This run uses the ASAP7 PDK with modified .lib files. The gates' delay, capacitance and power values were changed, so the results differ from those of the original ASAP7. The other PDK files (.lef, .gds, wire RC) are unchanged.

### src/rtl/ram_load_router_pkg.sv
//------------------------------------------------------------------------------
// Module   : ram_load_router_pkg
// Purpose  : Shared state encodings and RAM index constants for the RAM load
//            router and its address/remaining counter.
// Revision : 1.0 - initial release
//------------------------------------------------------------------------------
`default_nettype none

package ram_load_router_pkg;

   // Load sequencer states
   typedef enum logic [1:0] {
      ST_IDLE = 2'd0,
      ST_LOAD = 2'd1,
      ST_DONE = 2'd2
   } state_t;

   // Target RAM indices
   localparam int RAM_DATA   = 0;
   localparam int RAM_WEIGHT = 1;

endpackage : ram_load_router_pkg

`default_nettype wire

### src/rtl/ram_load_cnt.sv
//------------------------------------------------------------------------------
// Module   : ram_load_cnt
// Purpose  : Loadable write-address / remaining-word counter. The address
//            counts up and the remaining count counts down on every step;
//            last flags the final word of the load.
// Revision : 1.0 - initial release
//------------------------------------------------------------------------------
`default_nettype none

module ram_load_cnt #(
   parameter int ADDR_W = 6
) (
   input  logic              clk,
   input  logic              rst_n,
   input  logic              load,
   input  logic [ADDR_W-1:0] load_addr,
   input  logic [ADDR_W:0]   load_len,
   input  logic              step,
   output logic [ADDR_W-1:0] addr,
   output logic              last
);

   localparam logic [ADDR_W-1:0] C_ADDR_ONE = {{(ADDR_W-1){1'b0}}, 1'b1};
   localparam logic [ADDR_W:0]   C_REM_ONE  = {{ADDR_W{1'b0}}, 1'b1};

   logic [ADDR_W-1:0] r_addr;
   logic [ADDR_W:0]   r_rem;

   // Load start address / word count, then advance once per accepted word
   always_ff @(posedge clk or negedge rst_n) begin
      if (!rst_n) begin
         r_addr <= '0;
         r_rem  <= '0;
      end else if (load) begin
         r_addr <= load_addr;
         r_rem  <= load_len;
      end else if (step) begin
         r_addr <= r_addr + C_ADDR_ONE;
         r_rem  <= r_rem - C_REM_ONE;
      end
   end

   assign addr = r_addr;
   assign last = (r_rem == C_REM_ONE);

endmodule : ram_load_cnt

`default_nettype wire

### src/rtl/ram_load_router.sv
//------------------------------------------------------------------------------
// Module   : ram_load_router
// Purpose  : Routes a valid/ready word stream into one of NUM_RAM target RAMs
//            as a bounded, sequential write burst with abort and error report.
// Revision : 1.0 - initial release
//------------------------------------------------------------------------------
`default_nettype none

module ram_load_router
   import ram_load_router_pkg::*;
#(
   parameter int NUM_RAM = 2,
   parameter int DATA_W  = 8,
   parameter int DEPTH   = 64,
   parameter int ADDR_W  = $clog2(DEPTH),
   parameter int SEL_W   = (NUM_RAM > 2) ? $clog2(NUM_RAM) : 1
) (
   input  logic               clk,
   input  logic               rst_n,
   input  logic               start,
   input  logic [SEL_W-1:0]   sel,
   input  logic [ADDR_W-1:0]  base_addr,
   input  logic [ADDR_W:0]    len,
   input  logic               abort,
   input  logic               in_valid,
   input  logic [DATA_W-1:0]  in_data,
   output logic               in_ready,
   output logic [NUM_RAM-1:0] ram_en,
   output logic [ADDR_W-1:0]  ram_waddr,
   output logic [DATA_W-1:0]  ram_wdata,
   output logic               busy,
   output logic               done,
   output logic               err,
   output logic [NUM_RAM-1:0] loaded
);

   // Bounds compared one bit wider than base+len so the sum cannot overflow
   localparam logic [ADDR_W+1:0] C_DEPTH   = (ADDR_W+2)'(DEPTH);
   localparam logic [SEL_W:0]    C_NUM_RAM = (SEL_W+1)'(NUM_RAM);

   state_t             r_state;
   state_t             w_state_nxt;
   logic [SEL_W-1:0]   r_sel;
   logic [NUM_RAM-1:0] r_loaded;
   logic               r_err;
   logic               w_accept;
   logic               w_start_ok;
   logic               w_start_bad;
   logic               w_last;
   logic [ADDR_W+1:0]  w_end;

   assign w_end = {2'b00, base_addr} + {1'b0, len};

   // Next-state decode, start qualification and handshake outputs
   always_comb begin
      w_state_nxt = r_state;
      w_start_ok  = 1'b0;
      w_start_bad = 1'b0;
      in_ready    = 1'b0;
      busy        = 1'b0;
      done        = 1'b0;
      case (r_state)
         ST_IDLE: begin
            if (start) begin
               if ((len != '0) && ({1'b0, sel} < C_NUM_RAM) && (w_end <= C_DEPTH)) begin
                  w_start_ok  = 1'b1;
                  w_state_nxt = ST_LOAD;
               end else begin
                  w_start_bad = 1'b1;
               end
            end
         end
         ST_LOAD: begin
            busy     = 1'b1;
            in_ready = !abort;
            if (abort) begin
               w_state_nxt = ST_IDLE;
            end else if (in_valid && w_last) begin
               w_state_nxt = ST_DONE;
            end
         end
         ST_DONE: begin
            busy        = 1'b1;
            done        = !abort;
            w_state_nxt = ST_IDLE;
         end
         default: begin
            w_state_nxt = ST_IDLE;
         end
      endcase
   end

   assign w_accept = in_valid && in_ready;

   // State register
   always_ff @(posedge clk or negedge rst_n) begin
      if (!rst_n) begin
         r_state <= ST_IDLE;
      end else begin
         r_state <= w_state_nxt;
      end
   end

   // Target latch, rejected-start pulse and per-RAM completion flags
   always_ff @(posedge clk or negedge rst_n) begin
      if (!rst_n) begin
         r_sel    <= '0;
         r_err    <= 1'b0;
         r_loaded <= '0;
      end else begin
         r_err <= w_start_bad;
         if (w_start_ok) begin
            r_sel <= sel;
         end
         // Completion is committed on leaving DONE so an abort there leaves it clear
         for (int i = 0; i < NUM_RAM; i++) begin
            if (w_start_ok && (sel == SEL_W'(i))) begin
               r_loaded[i] <= 1'b0;
            end else if ((r_state == ST_DONE) && !abort && (r_sel == SEL_W'(i))) begin
               r_loaded[i] <= 1'b1;
            end
         end
      end
   end

   ram_load_cnt #(
      .ADDR_W (ADDR_W)
   ) u_cnt (
      .clk       (clk),
      .rst_n     (rst_n),
      .load      (w_start_ok),
      .load_addr (base_addr),
      .load_len  (len),
      .step      (w_accept),
      .addr      (ram_waddr),
      .last      (w_last)
   );

   // One-hot write enable for the latched target, active only on an accept
   for (genvar gi = 0; gi < NUM_RAM; gi++) begin : g_en
      assign ram_en[gi] = w_accept && (r_sel == SEL_W'(gi));
   end

   assign ram_wdata = in_data;
   assign err       = r_err;
   assign loaded    = r_loaded;

endmodule : ram_load_router

`default_nettype wire

### config.mk
export PLATFORM = asap7
export DESIGN_NAME = ram_load_router
export DESIGN_NICKNAME = d
export VERILOG_FILES = /design/src/rtl/ram_load_router_pkg.sv /design/src/rtl/ram_load_cnt.sv /design/src/rtl/ram_load_router.sv
export SDC_FILE = /design/constraint.sdc
export NUM_CORES = 1
export LEC_CHECK = 0
export CORE_MARGIN = 2
export CORE_UTILIZATION = 45
export CORNER = WC
export CTS_CLUSTER_SIZE = 25
export DETAILED_ROUTE_END_ITERATION = 7
export DONT_BUFFER_PORTS = 1
export PLACE_DENSITY = 0.73
export SETUP_SLACK_MARGIN = 20.0
export SYNTH_ARGS = -nofsm -noshare
export SYNTH_HDL_FRONTEND = slang
export SYNTH_SLANG_ARGS = --single-unit
export WC_NLDM_LIB_FILES = /design/modified/asap7sc7p5t_AO_RVT_SS_nldm_211120.lib /design/modified/asap7sc7p5t_INVBUF_RVT_SS_nldm_220122.lib /design/modified/asap7sc7p5t_OA_RVT_SS_nldm_211120.lib /design/modified/asap7sc7p5t_SIMPLE_RVT_SS_nldm_211120.lib /design/modified/asap7sc7p5t_SEQ_RVT_SS_nldm_220123.lib
### constraint.sdc
# times in ps, capacitances in fF
create_clock -name clk -period 750 [get_ports clk]
set_clock_uncertainty 10 [all_clocks]
set_input_delay 112.5 -clock clk [delete_from_list [all_inputs] [get_ports clk]]
set_output_delay 112.5 -clock clk [all_outputs]
set_load 2 [all_outputs]
### asap7_excerpts/config.mk
# Some lines of asap7/config.mk
# The design's config.mk overrides what is set with ?=.
export DONT_USE_CELLS          = *x1p*_ASAP7* *xp*_ASAP7*
export DONT_USE_CELLS          += SDF* ICG*
export MIN_ROUTING_LAYER       ?= M2
export MIN_CLK_ROUTING_LAYER   ?= M4
export MAX_ROUTING_LAYER       ?= M7
### asap7_excerpts/tech.lef
# Some lines of asap7/lef/asap7_tech_1x_201209.lef
LAYER M2
  TYPE ROUTING ;
  DIRECTION HORIZONTAL ;
  WIDTH 0.018 ;
  PITCH 0.045 0.036 ;
END M2
LAYER M3
  TYPE ROUTING ;
  DIRECTION VERTICAL ;
  PITCH 0.036 ;
  WIDTH 0.018 ;
END M3
LAYER M4
  TYPE ROUTING ;
  DIRECTION HORIZONTAL ;
  PITCH 0.048 ;
  WIDTH 0.024 ;
END M4
LAYER M5
  TYPE ROUTING ;
  DIRECTION VERTICAL ;
  PITCH 0.048 ;
  WIDTH 0.024 ;
END M5
LAYER M6
  TYPE ROUTING ;
  DIRECTION HORIZONTAL ;
  PITCH 0.064 ;
  WIDTH 0.032 ;
END M6
LAYER M7
  TYPE ROUTING ;
  DIRECTION VERTICAL ;
  PITCH 0.064 ;
  WIDTH 0.032 ;
  TYPE ROUTING ;
  DIRECTION VERTICAL ;
END M7
# Some lines of asap7/lef/asap7sc7p5t_28_R_1x_220121a.lef
SITE asap7sc7p5t
  CLASS CORE ;
  SIZE 0.054 BY 0.270 ;
END asap7sc7p5t
### asap7_excerpts/setRC.tcl
# Some lines of asap7/setRC.tcl
# kohm/um and fF/um, for estimates until the routed wires are extracted.
set_layer_rc -layer M2 -resistance 4.62311E-02 -capacitance 1.84542E-01
set_layer_rc -layer M3 -resistance 3.63251E-02 -capacitance 1.53955E-01
set_layer_rc -layer M4 -resistance 2.03083E-02 -capacitance 1.89434E-01
set_layer_rc -layer M5 -resistance 1.93005E-02 -capacitance 1.71593E-01
set_layer_rc -layer M6 -resistance 1.18619E-02 -capacitance 1.76146E-01
set_layer_rc -layer M7 -resistance 1.25311E-02 -capacitance 1.47030E-01
set_wire_rc -signal -resistance 3.23151E-02 -capacitance 1.73323E-01
set_wire_rc -clock -resistance 5.13971E-02 -capacitance 1.44549E-01
### asap7_excerpts/modified/cells.lib
/* modified .lib (not the original values) */
/* Excerpt of the modified library that the flow read. Cells: for some kinds of gate, the type with
   the most instances after synthesis of the first run. It also covers part of the worst setup path
   after synthesis of the first run. Some of that path's arcs have their delay table, with only the
   index points near the path's slews and loads. Of an arc's conditions, only those that set its
   delay on the path are kept. Further tables are examples, with their first few index points only.
   All files have the units and conditions of the first. Other cells, attributes and tables are
   omitted. */
/* /design/modified/asap7sc7p5t_AO_RVT_SS_nldm_211120.lib (modified) */
library (asap7sc7p5t_AO_RVT_SS_nldm_211120) {
  delay_model : table_lookup;
  capacitive_load_unit (1,ff);
  leakage_power_unit : "1pW";
  time_unit : "1ps";
  voltage_unit : "1V";
  nom_voltage : 0.63;
  lu_table_template (delay_template_7x7_x1) {
    variable_1 : input_net_transition;
    variable_2 : total_output_net_capacitance;
  }
  cell (AO21x2_ASAP7_75t_R) {
    area : 0.10206;
    leakage_power () {
      value : 2776.87;
    }
    pin (Y) {
      direction : output;
      function : "(A1 * A2) + (B)";
      timing () {
        related_pin : "B";
        timing_sense : positive_unate;
        timing_type : combinational;
        when : "(!A1 * A2)";
        cell_rise (delay_template_7x7_x1) {
          index_1 ("5, 10, 20, 40");
          index_2 ("1.44, 2.88, 5.76");
          values ( \
            "17.3096, 21.3508, 28.8071", \
            "18.7585, 22.7671, 30.2128", \
            "21.5878, 25.617, 33.1092", \
            "26.7684, 30.813, 38.2985" \
          );
        }
      }
    }
    pin (A1) {
      direction : input;
      capacitance : 0.602495;
      rise_capacitance : 0.602495;
      fall_capacitance : 0.594388;
    }
    pin (A2) {
      direction : input;
      capacitance : 0.619733;
      rise_capacitance : 0.619733;
      fall_capacitance : 0.619611;
    }
    pin (B) {
      direction : input;
      capacitance : 0.620437;
      rise_capacitance : 0.616045;
      fall_capacitance : 0.620437;
    }
  }
}
/* /design/modified/asap7sc7p5t_INVBUF_RVT_SS_nldm_220122.lib (modified) */
library (asap7sc7p5t_INVBUF_RVT_SS_nldm_211120) {
  lu_table_template (delay_template_7x7_x1) {
    variable_1 : input_net_transition;
    variable_2 : total_output_net_capacitance;
  }
  cell (BUFx2_ASAP7_75t_R) {
    area : 0.0729;
    leakage_power () {
      value : 2923.15;
    }
    pin (Y) {
      direction : output;
      function : "A";
    }
    pin (A) {
      direction : input;
      capacitance : 0.400135;
      rise_capacitance : 0.400135;
      fall_capacitance : 0.400036;
    }
  }
  cell (BUFx6f_ASAP7_75t_R) {
    area : 0.1458;
    pin (Y) {
      direction : output;
      function : "A";
      timing () {
        related_pin : "A";
        timing_sense : positive_unate;
        timing_type : combinational;
        cell_rise (delay_template_7x7_x1) {
          index_1 ("80, 160, 320");
          index_2 ("2.88, 5.76");
          values ( \
            "57.07, 62.4104", \
            "74.8704, 80.6458", \
            "98.2936, 105.213" \
          );
        }
      }
    }
    pin (A) {
      direction : input;
      capacitance : 0.8842;
      rise_capacitance : 0.8842;
      fall_capacitance : 0.883236;
    }
  }
  cell (INVx1_ASAP7_75t_R) {
    area : 0.04374;
    leakage_power () {
      value : 1011.24;
    }
    pin (Y) {
      direction : output;
      function : "!A";
      timing () {
        related_pin : "A";
        timing_sense : negative_unate;
        timing_type : combinational;
        cell_rise (delay_template_7x7_x1) {
          index_1 ("5, 10, 20");
          index_2 ("0.72, 1.44");
          values ( \
            "7.94882, 11.6986", \
            "9.3644, 13.1401", \
            "12.168, 16.023" \
          );
        }
      }
    }
    pin (A) {
      direction : input;
      capacitance : 0.526677;
      rise_capacitance : 0.526677;
      fall_capacitance : 0.526082;
    }
  }
}
/* /design/modified/asap7sc7p5t_OA_RVT_SS_nldm_211120.lib (modified) */
library (asap7sc7p5t_OA_RVT_SS_nldm_211120) {
  lu_table_template (delay_template_7x7_x1) {
    variable_1 : input_net_transition;
    variable_2 : total_output_net_capacitance;
  }
  cell (OA21x2_ASAP7_75t_R) {
    area : 0.10206;
    leakage_power () {
      value : 2994.82;
    }
    pin (Y) {
      direction : output;
      function : "(A1 * B) + (A2 * B)";
    }
    pin (A1) {
      direction : input;
      capacitance : 0.451444;
      rise_capacitance : 0.447331;
      fall_capacitance : 0.451444;
    }
    pin (A2) {
      direction : input;
      capacitance : 0.477773;
      rise_capacitance : 0.477773;
      fall_capacitance : 0.477088;
    }
    pin (B) {
      direction : input;
      capacitance : 0.467815;
      rise_capacitance : 0.467815;
      fall_capacitance : 0.462481;
    }
  }
  cell (OAI22x1_ASAP7_75t_R) {
    area : 0.1458;
    pin (Y) {
      direction : output;
      function : "(!A1 * !A2) + (!B1 * !B2)";
      timing () {
        related_pin : "B2";
        timing_sense : negative_unate;
        timing_type : combinational;
        when : "(A1 * A2 * !B1)";
        cell_rise (delay_template_7x7_x1) {
          index_1 ("40, 80");
          index_2 ("2.88, 5.76");
          values ( \
            "41.55, 59.508", \
            "53.1875, 72.1892" \
          );
        }
      }
    }
    pin (A1) {
      direction : input;
      capacitance : 0.868008;
      rise_capacitance : 0.861078;
      fall_capacitance : 0.868008;
    }
    pin (A2) {
      direction : input;
      capacitance : 0.989815;
      rise_capacitance : 0.989815;
      fall_capacitance : 0.988046;
    }
    pin (B1) {
      direction : input;
      capacitance : 0.792153;
      rise_capacitance : 0.792153;
      fall_capacitance : 0.789946;
    }
    pin (B2) {
      direction : input;
      capacitance : 0.913854;
      rise_capacitance : 0.913854;
      fall_capacitance : 0.904138;
    }
  }
}
/* /design/modified/asap7sc7p5t_SIMPLE_RVT_SS_nldm_211120.lib (modified) */
library (asap7sc7p5t_SIMPLE_RVT_SS_nldm_211120) {
  lu_table_template (delay_template_7x7_x1) {
    variable_1 : input_net_transition;
    variable_2 : total_output_net_capacitance;
  }
  power_lut_template (power_template_7x7_x1) {
    variable_1 : input_transition_time;
    variable_2 : total_output_net_capacitance;
  }
  cell (AND2x2_ASAP7_75t_R) {
    area : 0.08748;
    pin (Y) {
      direction : output;
      function : "(A * B)";
      timing () {
        related_pin : "B";
        timing_sense : positive_unate;
        timing_type : combinational;
        cell_fall (delay_template_7x7_x1) {
          index_1 ("10, 20, 40, 80");
          index_2 ("1.44, 2.88");
          values ( \
            "22.9014, 26.4758", \
            "25.6185, 29.1911", \
            "31.0914, 34.5986", \
            "39.5589, 43.3882" \
          );
        }
      }
    }
    pin (A) {
      direction : input;
      capacitance : 0.416171;
      rise_capacitance : 0.416171;
      fall_capacitance : 0.406553;
    }
    pin (B) {
      direction : input;
      capacitance : 0.456061;
      rise_capacitance : 0.455596;
      fall_capacitance : 0.456061;
    }
  }
  cell (AND3x1_ASAP7_75t_R) {
    area : 0.08748;
    leakage_power () {
      value : 3467.94;
    }
    pin (Y) {
      direction : output;
      function : "(A * B * C)";
      internal_power () {
        related_pin : "C";
        rise_power (power_template_7x7_x1) {
          index_1 ("5, 10, 20");
          index_2 ("0.72, 1.44");
          values ( \
            "0.14458, 0.149953", \
            "0.14113, 0.146383", \
            "0.136323, 0.141244" \
          );
        }
      }
    }
    pin (A) {
      direction : input;
      capacitance : 0.510261;
      rise_capacitance : 0.508753;
      fall_capacitance : 0.510261;
    }
    pin (B) {
      direction : input;
      capacitance : 0.475354;
      rise_capacitance : 0.475354;
      fall_capacitance : 0.466845;
    }
    pin (C) {
      direction : input;
      capacitance : 0.474619;
      rise_capacitance : 0.474619;
      fall_capacitance : 0.464466;
    }
  }
  cell (MAJx2_ASAP7_75t_R) {
    area : 0.13122;
    leakage_power () {
      value : 3713.1;
    }
    pin (Y) {
      direction : output;
      function : "(A * B) + (A * C) + (B * C)";
      timing () {
        related_pin : "A";
        timing_sense : positive_unate;
        timing_type : combinational;
        cell_rise (delay_template_7x7_x1) {
          index_1 ("5, 10");
          index_2 ("1.44, 2.88, 5.76");
          values ( \
            "25.368, 30.0796, 38.2387", \
            "26.5883, 31.2868, 39.4558" \
          );
        }
      }
    }
    pin (A) {
      direction : input;
      capacitance : 0.528086;
      rise_capacitance : 0.527814;
      fall_capacitance : 0.528086;
    }
    pin (B) {
      direction : input;
      capacitance : 0.993918;
      rise_capacitance : 0.985938;
      fall_capacitance : 0.993918;
    }
    pin (C) {
      direction : input;
      capacitance : 0.83849;
      rise_capacitance : 0.83849;
      fall_capacitance : 0.836868;
    }
  }
  cell (NAND2x1_ASAP7_75t_R) {
    area : 0.08748;
    leakage_power () {
      value : 1376.87;
    }
    pin (Y) {
      direction : output;
      function : "(!A) + (!B)";
      timing () {
        related_pin : "A";
        timing_sense : negative_unate;
        timing_type : combinational;
        cell_rise (delay_template_7x7_x1) {
          index_1 ("5, 10");
          index_2 ("0.72, 1.44");
          values ( \
            "11.4731, 15.1111", \
            "12.7333, 16.4025" \
          );
        }
      }
    }
    pin (A) {
      direction : input;
      capacitance : 0.860156;
      rise_capacitance : 0.860156;
      fall_capacitance : 0.829951;
    }
    pin (B) {
      direction : input;
      capacitance : 0.859733;
      rise_capacitance : 0.859647;
      fall_capacitance : 0.859733;
    }
  }
  cell (NOR2x1_ASAP7_75t_R) {
    area : 0.08748;
    leakage_power () {
      value : 1582.46;
    }
    pin (Y) {
      direction : output;
      function : "(!A * !B)";
      timing () {
        related_pin : "A";
        timing_sense : negative_unate;
        timing_type : combinational;
        cell_rise (delay_template_7x7_x1) {
          index_1 ("5, 10");
          index_2 ("0.72, 1.44, 2.88");
          values ( \
            "10.1796, 13.5742, 20.2893", \
            "11.3711, 14.7908, 21.5335" \
          );
        }
      }
    }
    pin (A) {
      direction : input;
      capacitance : 0.996617;
      rise_capacitance : 0.967878;
      fall_capacitance : 0.996617;
    }
    pin (B) {
      direction : input;
      capacitance : 1.01299;
      rise_capacitance : 1.01299;
      fall_capacitance : 1.01117;
    }
  }
  cell (OR4x1_ASAP7_75t_R) {
    area : 0.10206;
    leakage_power () {
      value : 1508.11;
    }
    pin (Y) {
      direction : output;
      function : "(A) + (B) + (C) + (D)";
      timing () {
        related_pin : "B";
        timing_sense : positive_unate;
        timing_type : combinational;
        cell_fall (delay_template_7x7_x1) {
          index_1 ("20, 40");
          index_2 ("0.72, 1.44");
          values ( \
            "70.8701, 78.8386", \
            "75.9103, 83.8636" \
          );
        }
      }
    }
    pin (A) {
      direction : input;
      capacitance : 0.559528;
      rise_capacitance : 0.559528;
      fall_capacitance : 0.556682;
    }
    pin (B) {
      direction : input;
      capacitance : 0.514979;
      rise_capacitance : 0.508516;
      fall_capacitance : 0.514979;
    }
    pin (C) {
      direction : input;
      capacitance : 0.510912;
      rise_capacitance : 0.502926;
      fall_capacitance : 0.510912;
    }
    pin (D) {
      direction : input;
      capacitance : 0.530195;
      rise_capacitance : 0.520444;
      fall_capacitance : 0.530195;
    }
  }
  cell (TIEHIx1_ASAP7_75t_R) {
    area : 0.04374;
    leakage_power () {
      value : 1.42194;
    }
    pin (H) {
      direction : output;
      function : "1";
    }
  }
  cell (XNOR2x2_ASAP7_75t_R) {
    area : 0.16038;
    leakage_power () {
      value : 4362.35;
    }
    pin (Y) {
      direction : output;
      function : "(A * B) + (!A * !B)";
      timing () {
        related_pin : "A";
        timing_sense : positive_unate;
        timing_type : combinational;
        when : "B";
        cell_rise (delay_template_7x7_x1) {
          index_1 ("5, 10");
          index_2 ("1.44, 2.88");
          values ( \
            "38.0266, 45.0444", \
            "39.6047, 46.625" \
          );
        }
      }
      internal_power () {
        related_pin : "B";
        when : "!A";
        rise_power (power_template_7x7_x1) {
          index_1 ("5, 10");
          index_2 ("1.44, 2.88");
          values ( \
            "0.489609, 0.496595", \
            "0.485129, 0.491967" \
          );
        }
      }
    }
    pin (A) {
      direction : input;
      capacitance : 0.857081;
      rise_capacitance : 0.856308;
      fall_capacitance : 0.857081;
    }
    pin (B) {
      direction : input;
      capacitance : 0.815851;
      rise_capacitance : 0.815851;
      fall_capacitance : 0.734966;
    }
  }
}
/* /design/modified/asap7sc7p5t_SEQ_RVT_SS_nldm_220123.lib (modified) */
library (asap7sc7p5t_SEQ_RVT_SS_nldm_220123) {
  lu_table_template (delay_template_7x7) {
    variable_1 : input_net_transition;
    variable_2 : total_output_net_capacitance;
  }
  power_lut_template (passive_power_template_7x1) {
    variable_1 : input_transition_time;
  }
  cell (DFFASRHQNx1_ASAP7_75t_R) {
    area : 0.37908;
    leakage_power () {
      value : 7167.86;
    }
    pin (QN) {
      direction : output;
      function : "IQN";
      timing () {
        related_pin : "CLK";
        timing_sense : non_unate;
        timing_type : rising_edge;
        cell_rise (delay_template_7x7) {
          index_1 ("5, 10, 20");
          index_2 ("0.72, 1.44");
          values ( \
            "67.87, 75.1877", \
            "69.5278, 76.8587", \
            "72.8743, 80.2122" \
          );
        }
      }
    }
    pin (CLK) {
      direction : input;
      capacitance : 0.407943;
      rise_capacitance : 0.407943;
      fall_capacitance : 0.407392;
      internal_power () {
        when : "(!D * !RESETN * !SETN * !QN)";
        rise_power (passive_power_template_7x1) {
          index_1 ("5, 10");
          values ( \
            "0.216513, 0.21491" \
          );
        }
      }
    }
    pin (D) {
      direction : input;
      capacitance : 0.496142;
      rise_capacitance : 0.496142;
      fall_capacitance : 0.490391;
    }
    pin (RESETN) {
      direction : input;
      capacitance : 0.661783;
      rise_capacitance : 0.661783;
      fall_capacitance : 0.659002;
    }
    pin (SETN) {
      direction : input;
      capacitance : 0.964825;
      rise_capacitance : 0.964825;
      fall_capacitance : 0.964346;
    }
    ff (IQN,IQNN) {
      clear : "!SETN";
      clocked_on : "CLK";
      next_state : "!D";
      preset : "!RESETN";
    }
  }
}
The following results are with the modified .lib, not the original.
The excerpt's cells in the synthesized netlist of the first run
instances and area
  library cell                   count  total area (sq um)
  DFFASRHQNx1                    19     7.203
  AND3x1                         19     1.662
  XNOR2x2                        15     2.406
  INVx1                          15     0.656
  AO21x2                         11     1.123
  BUFx2                          10     0.729
  BUFx6f                         7      1.021
  AND2x2                         7      0.612
  OR4x1                          5      0.510
  MAJx2                          4      0.525
  NAND2x1                        4      0.350
  OA21x2                         3      0.306
  NOR2x1                         3      0.262
  OAI22x1                        1      0.146
  TIEHIx1                        1      0.044
  types not in the excerpt (19)  34     4.199
  all cells                      158    21.753

Cell delays on the worst setup path before layout of the first run
No wires, ideal clock.

start of the path
  kind = input port to flip-flop
  arrival at the input port = 112.5 ps

arcs
  library cell  timing arc  transitions  input transition (ps)  fanout  load capacitance (fF)  arc delay (ps)
  BUFx4f        A->Y        fall->fall   0.0                    6       3.68                   35.0
  OR4x1         B->Y        fall->fall   22.6                   1       0.46                   68.6
  AND2x2        B->Y        fall->fall   24.7                   1       0.44                   24.4
  OR5x1         C->Y        fall->fall   8.2                    2       1.39                   93.9
  OAI22x1       B2->Y       fall->rise   42.5                   6       4.45                   52.1
  BUFx6f        A->Y        rise->rise   81.7                   10      4.75                   60.9
  AND3x1        B->Y        rise->rise   27.5                   1       0.62                   29.1
  AO21x2        B->Y        rise->rise   14.5                   1       0.50                   17.4

end of the path
  arrival time = 494.0 ps
  data required time = 710.3 ps
  setup slack = 216.3 ps

The following results are with the modified .lib, not the original.
==> results by group, run 1 <==
Run status
  • Status: finished clean

Min path
  • HP Start: sel
  • HP Class: input pin to flip-flop
  • WHS Endpoint: loaded[0]$_DFFE_PN0P_
  • Hold depth: 1

Power and ir drop
  • Switching portion of total power: 30.9%
  • Sequential power share: a little over two fifths
  • Comb power frac: 43.8%
  • Clock power share: 13.8%
  • Total power: ~100 uW
  • Leakage: 0.320 uW
  • VDD IR max: between 0.9 and 1 mV
  • Power Internal: between 60 and 70 uW
  • Switch Pwr: 30.7 uW
  • PD cells: between 4000 and 5000 nW/um^2

STA
  • Max Clk Rate: ~2.2 GHz
  • Slew HR: a little under 50%
  • Worst slew pin tran: 164 ps
  • Setup repair after global routing missed its margin: false
  • WHS: between 10 and 15 ps
  • Fin crit share: 59.9%
  • TNS Setup: 0 ps
  • Fin. Hold Viols: 0
  • Final setup vio count: 0
  • Tmin final: ~450 ps
  • Max Transition Viols Final: 0

Flow run
  • Max_cap viols: 0

Layout
  • FILL cells: about 230
  • Post-route insts no fill: 211
  • Synthesis-to-finish area growth: 2.21%
  • Number of diodes: 0
  • Layout Nets: about 190
  • Final Core Density: 48.0%
  • Share of cells above drive strength 1: a little over a third

Setup path
  • Crit-path max FO: 8
  • Endpoint class of the critical path: primary output
  • Data required time at the worst endpoint: around 630 ps
  • Worst r2r path cells: 6
  • Capturing point of the worst reg2reg path: u_cnt.addr[5]$_DFFE_PN0P_
  • Setup crit start kind: flip-flop
  • Worst R2R Start: r_state[0]$_DFFE_PN0P_
  • R2R setup slack: a little over 300 ps
  • Crit path DAT: between 300 and 400 ps
  • Crit Path Class: flip-flop to primary output

Logic synthesis
  • Synth top area cells: DFFASRHQNx1 33%, XNOR2x2 11%, AND3x1 7.6%, AO21x2 5.2%, BUFx6f 4.7%
  • Async SR Flop Fraction: 100%
  • Leading area contributor after synthesis: DFFASRHQNx1
  • Syn. warnings: 1
  • Yosys reg bits: 19
  • Most used DFF post-synth: DFFASRHQNx1
  • Post-Syn Area: 21.8 sq um
  • Most frequent cells after synthesis: 19 x AND3x1, 19 x DFFASRHQNx1, 15 x INVx1, 15 x XNOR2x2, 11 x AO21x2
  • Share of the synthesized area in the top cell type: 33.1%
  • Register area share after synthesis: about a third
  • Avg Synthesized Cell Area: between 0.1 and 0.15 sq um
  • Cells after Synth: between 150 and 200
  • Synth cell types: 34

Clocking
  • Worst-path clk slew: about 61 ps
  • Total CTS buffers: 3
  • CTS sink cnt: 19
  • CTS tree: done
  • CTS H-tree lvls: 1
  • Clock Latency Late Sink: about 89 ps
  • CTS root buffer: BUFx2
  • Max Buffers Root-to-Sink: 2
  • Post-CTS Resized: 0

GRT
  • GR Overflow Total: 0
  • Largest net degree at the start of global routing: 20
  • First-pass GRT wire length: 624 um
  • M2 usage: approximately 7.4%
  • Vias in the first global route: 1,242
  • M3 usage: about 8.1%
  • Total global-route track usage: 4.02%
  • GRT Max-Usage Layer: M3
  • M4 global-route usage: under 10%

Placement
  • I/O Buffers: 0
  • Hpwl dp: 327 um
  • GP Congestion: about 0.5
  • Placed insts: between 200 and 250

Floorplanning
  • I/O Pins: between 40 and 50
  • Starting density of the core: approximately 47%
  • Die Ht: ~11 um
  • Core area: about 46 sq um
  • Die Wd: 11.0 um
  • Die area: between 100 and 150 sq um
  • Row cnt: 25

Detailed routing
  • DR WL/cell: ~1.9 um
  • Pre-antenna DRT Iters: 2
  • Vias: ~1,400
  • Detail Route Antenna Nets: 0
  • Post-Route WL: about 400 um
  • Post-DR vias/cell: ~6.7
  • # DRC: 0
  • Initial DRC count: 9
[metal layers]
layer,part of all wire (%),up-vias,wire [um]
M1,-,515,-
M7,0,-,0
M3,49,79,195
M6,0,0,0
M4,11,42,43
M5,8.0,0,32
M2,32,773,126
[flip-flops by register name, indices dropped and copies added (netlist names)]
name / flops
u_cnt.r_rem: 7
u_cnt.addr: 6
loaded: 2
r_state: 2
err: 1
r_sel: 1
[power by group through the flow]
stage / sequential (uW) / clock, uW / combinational, uW
2_1_floorplan: 41.7 / 0 / 44.9
3_5_place_dp: 42.9 / 0 / 43.2
5_1_grt: 43.0 / 14.6 / 45.3
4_1_cts: 42.2 / 13.9 / 44.0
6_report: 42.2 / 13.7 / 43.6
3_3_place_gp: 42.5 / 0 / 43.1
[logic make-up (layout without fill, tap and decap cells)]
group,Yosys count,count (layout),synth area share [%]
AOI/OAI and AO/OA,30,30,16.1
xor gates and xnor gates,18,18,13.3
adders and majority gates,4,4,2.41
buffers and inverters,35,20,12.9
DFF,19,19,33.1
other,1,19,0.201
and+or+nand+nor,51,51,22.0
[area by class of cell]
| class | count | area, sq um | area share [%] |
|---|---|---|---|
| clock buffer | 4 | 0.321 | 1.44 |
| inverter | 15 | 0.656 | 2.95 |
| multi-input combinational | 103 | 11.7 | 52.6 |
| sequential | 19 | 7.20 | 32.4 |
| tap | 50 | 1.46 | 6.56 |
| tie | 19 | 0.831 | 3.74 |
| timing repair buffer | 1 | 0.0729 | 0.328 |
[cell usage in the layout (no fill, tap or decap), types with 2 or more instances in the layout]
master / n
AND3x1: 19
DFFASRHQNx1: 19
TIEHIx1: 19
INVx1: 15
XNOR2x2: 15
AO21x2: 11
AND2x2: 7
AO21x1: 6
OR4x1: 5
AND4x1: 4
MAJx2: 4
NAND2x1: 4
BUFx2: 4
XOR2x2: 3
NOR2x1: 3
AOI21x1: 3
OA21x2: 3
OR2x2: 2
OR5x1: 2
AND5x1: 2
[timing repair]
item | in CTS | in global routing
hold buffers | 1 | 0
setup buffers | 0 | 0
endpoints found under the hold margin | 19 | 0
[worst max-delay path: stages, from the launching register on]
cell         delay (ps)
DFFASRHQNx1         112
INVx1                21
AND4x1               64
AND2x2               39
[metrics by stage]
step,instance area (sq um),setup slack [ps]
floorplan,22.5,216
global placement,21.8,243
detailed placement,21.8,236
CTS,22.2,296
global route,22.2,284
finish,22.2,301
[worst max-delay path by stage]
stage,end,depth (start not counted),start
finish,ram_en[0],3,r_state[0]$_DFFE_PN0P_
global route,ram_en[0],3,r_state[0]$_DFFE_PN0P_
CTS,ram_en[0],3,r_state[0]$_DFFE_PN0P_
detailed placement,loaded[0]$_DFFE_PN0P_,6,len[5]
global placement,loaded[0]$_DFFE_PN0P_,6,len[5]
floorplan,u_cnt.r_rem[1]$_DFFE_PN0P_,8,len[1]
(Power assumes the default switching activity.)
==> run 2, diff against run 1 <==
--- a/config.mk
+++ b/config.mk
@@ -5,13 +5,14 @@
 export SDC_FILE = /design/constraint.sdc
 export NUM_CORES = 1
 export LEC_CHECK = 0
+export ABC_AREA = 1
 export CORE_MARGIN = 2
 export CORE_UTILIZATION = 45
 export CORNER = WC
 export CTS_CLUSTER_SIZE = 25
 export DETAILED_ROUTE_END_ITERATION = 7
 export DONT_BUFFER_PORTS = 1
-export PLACE_DENSITY = 0.73
+export PLACE_DENSITY = 0.75
 export SETUP_SLACK_MARGIN = 20.0
 export SYNTH_ARGS = -nofsm -noshare
 export SYNTH_HDL_FRONTEND = slang
==> constraint.sdc (replaced) <==
# times in ps, capacitances in fF
create_clock -name clk -period 360 [get_ports clk]
set_clock_uncertainty 10 [all_clocks]
set_input_delay 54 -clock clk [delete_from_list [all_inputs] [get_ports clk]]
set_output_delay 54 -clock clk [all_outputs]
set_load 2 [all_outputs]
The following results are with the modified .lib, not the original.
==> results by group, run 2 <==
Clocking
  • CTS sink cnt: 19 (unchanged)
  • CTS root buffer: BUFx2 (unchanged)
  • Max Buffers Root-to-Sink: 2 (unchanged)
  • Total CTS buffers: 3 (unchanged)
  • CTS H-tree lvls: 1 (unchanged)
  • Worst-path clk slew: 75 ps (was 61 ps)
  • CTS tree: done (unchanged)
  • Clock Latency Late Sink: 96 ps (was 89 ps)

Floorplanning
  • Starting density of the core: 46.9% (was 47.0%)
  • Die area: 140 sq um (was 120 sq um)
  • Die Ht: 11.8 um (was 11.0 um)
  • Row cnt: 28 (was 25)
  • Die Wd: 11.8 um (was 11.0 um)
  • I/O Pins: 49 (unchanged)
  • Core area: 58.8 sq um (was 46.3 sq um)

GRT
  • M2 usage: 9.19% (was 7.37%)
  • M3 usage: 10.2% (was 8.10%)
  • GR Overflow Total: 0 (unchanged)
  • Vias in the first global route: 1,884 (was 1,242)
  • M4 global-route usage: 2.98% (was 2.05%)
  • Largest net degree at the start of global routing: 20 (unchanged)
  • GRT Max-Usage Layer: M3 (unchanged)
  • First-pass GRT wire length: 881 um (was 624 um)
  • Total global-route track usage: 4.79% (was 4.02%)

Placement
  • I/O Buffers: 0 (unchanged)
  • Placed insts: 306 (was 206)
  • Hpwl dp: 425 um (was 327 um)
  • GP Congestion: 0.569 (was 0.496)

Min path
  • Hold depth: 5 (was 1)
  • HP Start: in_valid (was sel)
  • HP Class: input pin to flip-flop (unchanged)
  • WHS Endpoint: u_cnt.addr[1]$_DFFE_PN0P_ (was loaded[0]$_DFFE_PN0P_)

Setup path
  • Capturing point of the worst reg2reg path: u_cnt.addr[5]$_DFFE_PN0P_ (unchanged)
  • Crit path DAT: 344 ps (was 327 ps)
  • R2R setup slack: -42 ps (was 305 ps)
  • Crit Path Class: flip-flop to primary output (unchanged)
  • WP depth: 5 (was 3)
  • Crit-path max FO: 6 (was 8)
  • Data required time at the worst endpoint: 296 ps (was 628 ps)
  • CP max stage cell: DFFASRHQNx1 (unchanged)
  • CP bufs+invs: 2 (was 1)
  • CP cell instances: INVx1, OR2x2, NOR2x2, BUFx12f, AND3x4 (was INVx1, AND4x1, AND2x2)
  • Worst r2r path cells: 10 (was 6)
  • Setup crit start kind: flip-flop (unchanged)
  • Slowest cell delay on critical path: 102 ps (was 112 ps)
  • Endpoint class of the critical path: primary output (unchanged)
  • Worst R2R Start: r_state[1]$_DFFE_PN0P_ (was r_state[0]$_DFFE_PN0P_)
  • CP top delay family: flip-flops (unchanged)
  • CP Launch Point: r_state[1]$_DFFE_PN0P_ (was r_state[0]$_DFFE_PN0P_)

Logic synthesis
  • Most frequent cells after synthesis: 40 x INVx1, 25 x NAND2x1, 20 x NOR2x2, 19 x DFFASRHQNx1, 16 x NOR2x1 (was 19 x AND3x1, 19 x DFFASRHQNx1, 15 x INVx1, 15 x XNOR2x2, 11 x AO21x2)
  • Leading area contributor after synthesis: DFFASRHQNx1 (unchanged)
  • Cells after Synth: 224 (was 158)
  • Most frequent cell after synthesis: INVx1
  • Synth cell types: 25 (was 34)
  • Syn. warnings: 1 (unchanged)
  • Most used DFF post-synth: DFFASRHQNx1 (unchanged)
  • Register area share after synthesis: 26.1% (was 33.1%)
  • Avg Synthesized Cell Area: 0.123 sq um (was 0.138 sq um)
  • Post-Syn Area: 27.6 sq um (was 21.8 sq um)
  • Synth top area cells: DFFASRHQNx1 26%, NOR2x2 11%, NAND2x1 7.9%, NAND3x1 7.0%, INVx1 6.3% (was DFFASRHQNx1 33%, XNOR2x2 11%, AND3x1 7.6%, AO21x2 5.2%, BUFx6f 4.7%)
  • Share of the synthesized area in the top cell type: 26.1% (was 33.1%)
  • Async SR Flop Fraction: 100% (unchanged)
  • Yosys reg bits: 19 (unchanged)

STA
  • WHS: 4.17 ps (was 13.3 ps)
  • Setup repair after global routing missed its margin: true (was false)
  • Fin. Hold Viols: 0 (unchanged)
  • Setup WS post-layout: -47.8 ps (was 301 ps)
  • Slew HR: 44.7% (was 48.9%)
  • Final setup vio count: 14 (was 0)
  • Fin crit share: 113%
  • Worst slew pin tran: 177 ps (was 164 ps)
  • TNS Setup: -290 ps (was 0 ps)
  • Max Transition Viols Final: 0 (unchanged)
  • Max Clk Rate: approximately 2.5 GHz
  • Tmin final: 408 ps

Layout
  • Number of diodes: 0 (unchanged)
  • Layout Nets: 314 (was 189)
  • Share of cells above drive strength 1: 47.2% (was 34.8%)
  • Synthesis-to-finish area growth: 34.5% (was 2.21%)
  • Largest register by flop count: u_cnt.r_rem (unchanged)
  • Post-route insts no fill: 342 (was 211)
  • Most frequent cells in the layout: 36 x INVx1, 33 x BUFx2, 22 x NOR2x2 (was 19 x AND3x1, 19 x DFFASRHQNx1, 19 x TIEHIx1)
  • Largest register FFs: 7 (unchanged)
  • Commonest non-fill, non-tap cell in the layout: INVx1

Run status
  • Failing checks: negative setup slack
  • Status: finished, violations left (was finished clean)

Power and ir drop
  • Switching portion of total power: 38.3% (was 30.9%)
  • Sequential power share: 30.4% (was 42.4%)
  • Switch Pwr: 111 uW (was 30.7 uW)
  • Clock power share: 8.9% (was 13.8%)
  • Power Internal: 179 uW (was 68.4 uW)
  • PD cells: 7840 nW/um^2 (was 4470 nW/um^2)
  • Leakage: 0.684 uW (was 0.320 uW)
  • VDD IR max: 2.43 mV (was 0.989 mV)
  • Comb power frac: 60.7% (was 43.8%)

Detailed routing
  • Post-Route WL: 529 um (was 398 um)
  • Post-DR vias/cell: 5.61 (was 6.68)
  • Detail Route Antenna Nets: 0 (unchanged)
  • Vias: 1,919 (was 1,409)
  • # DRC: 0 (unchanged)
  • DR WL/cell: 1.55 um (was 1.89 um)
  • Initial DRC count: 68 (was 9)
  • Pre-antenna DRT Iters: 2 (unchanged)

Flow run
  • Max_cap viols: 0 (unchanged)
-- run 2: cell count changes in the layout (fill, tap and decap cells not counted), moves of 15 or more --
cell     change
AND3x1      -15
BUFx2       +29
BUFx6f      +17
INVx1       +21
NAND2x1     +16
NAND2x2     +15
NOR2x2      +22
XNOR2x2     -15
-- run 2: worst min-delay path, cell delays in order --
cell and delay, ps:
AND2x4 23, INVx4 10, BUFx12f 34, NAND3x2 13, NAND2x2 7
-- run 2: kinds of logic (layout without fill, tap and decap cells) --
logic type,after synthesis,after routing,share of synthesized area [%]
and+or+nand+nor,109,109,45.8
other,1,19,0.159
AOI/OAI and AO/OA,32,32,12.4
buffers and inverters,58,102,12.6
DFF,19,19,26.1
xor gates and xnor gates,5,5,2.91
-- run 2: layer usage --
metal | up-vias | wire length, um
M5 | 0 | 17
M3 | 87 | 264
M2 | 1019 | 177
M6 | 0 | 0
M1 | 781 | -
M4 | 32 | 69
M7 | - | 0
-- run 2: power groups by stage --
stage	sequential, uW	combinational, uW	clock [uW]
3_3_place_gp	89.0	159	0
6_report	88.3	177	25.9
2_1_floorplan	87.2	142	0
3_5_place_dp	89.5	161	0
4_1_cts	88.1	174	25.9
5_1_grt	89.5	185	27.3
-- run 2: cell type report --
class	count	area [sq um]
fill	283	21.7
multi-input combinational	146	18.3
sequential	19	7.20
timing repair buffer	54	6.36
inverter	44	2.54
tap	56	1.63
tie	19	0.831
clock buffer	3	0.219
clock inverter	1	0.0583
-- run 2: worst max-delay path by stage --
stage | end | slack, ps
detailed placement | loaded[1]$_DFFE_PN0P_ | -13
global route | ram_en[1] | -64
CTS | ram_en[1] | -49
finish | ram_en[0] | -48
floorplan | u_cnt.addr[5]$_DFFE_PN0P_ | 2
global placement | loaded[0]$_DFFE_PN0P_ | -8
-- run 2: what timing repair did --
action / 4_1_cts / 5_1_grt
setup buffers: 1 / 0
pin swaps: 17 / 3
cloned: 0 / 1
hold buffers: 30 / 0
resized for setup: 19 / 3
hold endpoints to repair: 38 / 0
setup endpoints to repair: 17 / 20
-- run 2: stage by stage --
stage | worst slack, ps | util [%] | total power, uW | area, sq um
final | -47.8 | 63.1 | 291 | 37.1
after global routing | -63.6 | 63.1 | 302 | 37.1
after CTS | -49.4 | 62.6 | 289 | 36.8
after detailed placement | -13.4 | 55.9 | 250 | 32.8
after global placement | -8.37 | 55.9 | 248 | 32.8
after floorplan | 1.61 | - | 229 | 29.8
==> run 3, diff against run 2 <==
--- a/config.mk
+++ b/config.mk
@@ -6,7 +6,6 @@
 export NUM_CORES = 1
 export LEC_CHECK = 0
 export ABC_AREA = 1
-export CORE_MARGIN = 2
 export CORE_UTILIZATION = 45
 export CORNER = WC
 export CTS_CLUSTER_SIZE = 25
==> constraint.sdc (replaced) <==
# times in ps, capacitances in fF
create_clock -name clk -period 360 [get_ports clk]
set_clock_uncertainty 10 [all_clocks]
set_input_delay 54 -clock clk [delete_from_list [all_inputs] [get_ports clk]]
set_output_delay 54 -clock clk [all_outputs]
set_load 1 [all_outputs]
The following results are with the modified .lib, not the original.
==> results by group, run 3 (synthesis results as in run 2) <==
Run status
  • Status: finished, violations left (unchanged)
  • Failing checks: negative setup slack (unchanged)

Detailed routing
  • Detail Route Antenna Nets: 0 (unchanged)
  • Initial DRC count: 30 (was 68)
  • DR WL/cell: 1.47 um (was 1.55 um)
  • Post-DR vias/cell: 5.63 (was 5.61)
  • # DRC: 0 (unchanged)
  • Post-Route WL: 494 um (was 529 um)
  • Pre-antenna DRT Iters: 2 (unchanged)
  • Vias: 1,891 (was 1,919)

Placement
  • Hpwl dp: 381 um (was 425 um)
  • GP Congestion: 0.520 (was 0.569)
  • Place WS: -5.85 ps (was -13.4 ps)
  • I/O Buffers: 0 (unchanged)
  • Placed insts: 293 (was 306)

Layout
  • Post-route insts no fill: 336 (was 342)
  • Commonest non-fill, non-tap cell in the layout: BUFx2 (was INVx1)
  • Final Core Density: 60.5% (was 63.1%)
  • Number of diodes: 0 (unchanged)
  • Largest register FFs: 7 (unchanged)
  • Most frequent cells in the layout: 38 x BUFx2, 36 x INVx1, 22 x NOR2x2 (was 36 x INVx1, 33 x BUFx2, 22 x NOR2x2)
  • Largest register by flop count: u_cnt.r_rem (unchanged)
  • Layout Nets: 308 (was 314)
  • Share of cells above drive strength 1: 46.1% (was 47.2%)
  • FILL cells: 313 (was 283)
  • Synthesis-to-finish area growth: 29.0% (was 34.5%)

Setup path
  • Data required time at the worst endpoint: 296 ps (about the same)
  • Setup crit start kind: flip-flop (unchanged)
  • R2R setup slack: -35 ps (was -42 ps)
  • Crit path DAT: 343 ps (was 344 ps)
  • CP max stage cell: DFFASRHQNx1 (unchanged)
  • Worst r2r path cells: 9 (was 10)
  • Capturing point of the worst reg2reg path: u_cnt.addr[0]$_DFFE_PN0P_ (was u_cnt.addr[5]$_DFFE_PN0P_)
  • Crit-path max FO: 4 (was 6)
  • CP cell instances: INVx1, OR2x2, NOR2x2, BUFx6f, AND3x1 (was INVx1, OR2x2, NOR2x2, BUFx12f, AND3x4)
  • Crit Path Class: flip-flop to primary output (unchanged)
  • Endpoint class of the critical path: primary output (unchanged)
  • Worst R2R Start: r_state[1]$_DFFE_PN0P_ (unchanged)
  • Slowest cell delay on critical path: 99 ps (was 102 ps)

Clocking
  • CTS root buffer: BUFx2 (unchanged)
  • Worst-path clk slew: 73 ps (was 75 ps)
  • Clock Latency Late Sink: 95 ps (was 96 ps)
  • CTS sink cnt: 19 (unchanged)
  • CTS H-tree lvls: 1 (unchanged)
  • CTS tree: done (unchanged)
  • Max Buffers Root-to-Sink: 2 (unchanged)
  • Total CTS buffers: 3 (unchanged)

STA
  • Slew HR: 46.3% (was 44.7%)
  • Fin. Hold Viols: 0 (unchanged)
  • Max Transition Viols Final: 0 (unchanged)
  • Worst slew pin tran: 172 ps (was 177 ps)
  • Max Clk Rate: 2.46 GHz (was 2.45 GHz)
  • Fin crit share: 113% (about the same)
  • Tmin final: 407 ps (was 408 ps)
  • Setup repair after global routing missed its margin: true (unchanged)
  • Setup WS post-layout: -47.0 ps (was -47.8 ps)
  • Final setup vio count: 15 (was 14)

GRT
  • Largest net degree at the start of global routing: 20 (unchanged)
  • First-pass GRT wire length: 831 um (was 881 um)
  • GR Overflow Total: 0 (unchanged)
  • Total global-route track usage: 6.50% (was 4.79%)
  • Vias in the first global route: 1,883 (was 1,884)

Floorplanning
  • Die area: 96.6 sq um (was 140 sq um)
  • Starting density of the core: 46.9% (unchanged)
  • Die Ht: 9.83 um (was 11.8 um)
  • Die Wd: 9.83 um (was 11.8 um)
  • I/O Pins: 49 (unchanged)
  • Core area: 58.8 sq um (unchanged)
  • Row cnt: 28 (unchanged)

Min path
  • HP Class: input pin to flip-flop (unchanged)
  • HP Start: len[4] (was in_valid)
  • WHS Endpoint: u_cnt.r_rem[4]$_DFFE_PN0P_ (was u_cnt.addr[1]$_DFFE_PN0P_)
  • Hold depth: 5 (unchanged)

Power and ir drop
  • VDD IR max: 2.67 mV (was 2.43 mV)
  • PD cells: 7910 nW/um^2 (was 7840 nW/um^2)
  • Leakage: 0.602 uW (was 0.684 uW)

Flow run
  • Max_cap viols: 0 (unchanged)
## run 3: changes by cell type in the layout (fill, tap and decap cells not counted), moves of 2 or more
cell | before | now
BUFx6f | 17 | 10
BUFx2 | 33 | 38
BUFx12f | 6 | 2
NAND3x1 | 10 | 7
NAND3x2 | 3 | 6
AND3x1 | 4 | 6
AND3x4 | 5 | 3
INVx11 | 0 | 2
## run 3: area by class of cell
cell class              instances  area [sq um]  share of cell area (%)
tie cells                      19         0.831                    2.34
multi-input cells             146          18.4                    51.6
flip-flops and latches         19          7.20                    20.2
clock buffers                   3         0.219                   0.615
repair buffers                 47          4.53                    12.7
inverters                      44          2.61                    7.33
clock inverters                 1        0.0583                   0.164
well taps                      56          1.63                    4.59
repair inverters                1         0.146                   0.410
## run 3: critical path: cells and delay by family (launching register included)
family / cells / cell delay, ps
buffers and inverters: 2 / 52
AND/OR/NAND/NOR: 3 / 97
flip-flops: 1 / 99
## run 3: routing by layer
layer / share of wire (%) / wire length, um / global-route usage (%)
M2: 37 / 183 / 13.5
M3: 48 / 239 / 13.4
M4: 11 / 54 / 3.04
M5: 3.4 / 17 / 1.69
M6: 0 / 0 / 0
M7: 0 / 0 / 0
## run 3: how the worst max path moves through the flow
| stage | start | depth (start not counted) | end |
|---|---|---|---|
| 3_5_place_dp | r_state[1]$_DFFE_PN0P_ | 8 | u_cnt.r_rem[4]$_DFFE_PN0P_ |
| 3_3_place_gp | r_state[1]$_DFFE_PN0P_ | 8 | u_cnt.r_rem[4]$_DFFE_PN0P_ |
| 2_1_floorplan | r_state[0]$_DFFE_PN0P_ | 8 | u_cnt.addr[5]$_DFFE_PN0P_ |
| 6_report | r_state[1]$_DFFE_PN0P_ | 5 | ram_en[0] |
| 4_1_cts | r_state[1]$_DFFE_PN0P_ | 5 | ram_en[0] |
| 5_1_grt | r_state[1]$_DFFE_PN0P_ | 5 | ram_en[0] |
## run 3: repair_timing
action | CTS | global route
setup endpoints to repair | 15 | 16
setup buffers | 1 | 2
resized for setup | 7 | 16
gates cloned | 0 | 1
pin swaps | 2 | 15
hold endpoints to repair | 38 | 1
hold buffers | 34 | 1
## run 3: per-stage QoR
step                hold WS [ps]  power [uW]  area [sq um]  setup TNS (ps)
finish                      3.19         281          35.6            -245
global placement            19.3         234          30.7           -2.04
floorplan                   18.6         224          29.6               0
global route              -0.313         293          35.6            -437
CTS                        -13.8         271          34.1            -125
detailed placement          19.1         235          30.7           -30.0
## run 3: report_power, final
part / switching [uW] / total, uW / leakage (uW) / internal, uW
registers: 17.6 / 88.7 / 0.0746 / 71.0
logic: 76.9 / 167 / 0.522 / 89.5
clock network: 15.5 / 25.9 / 0.00540 / 10.4
total: 110 / 281 / 0.602 / 171
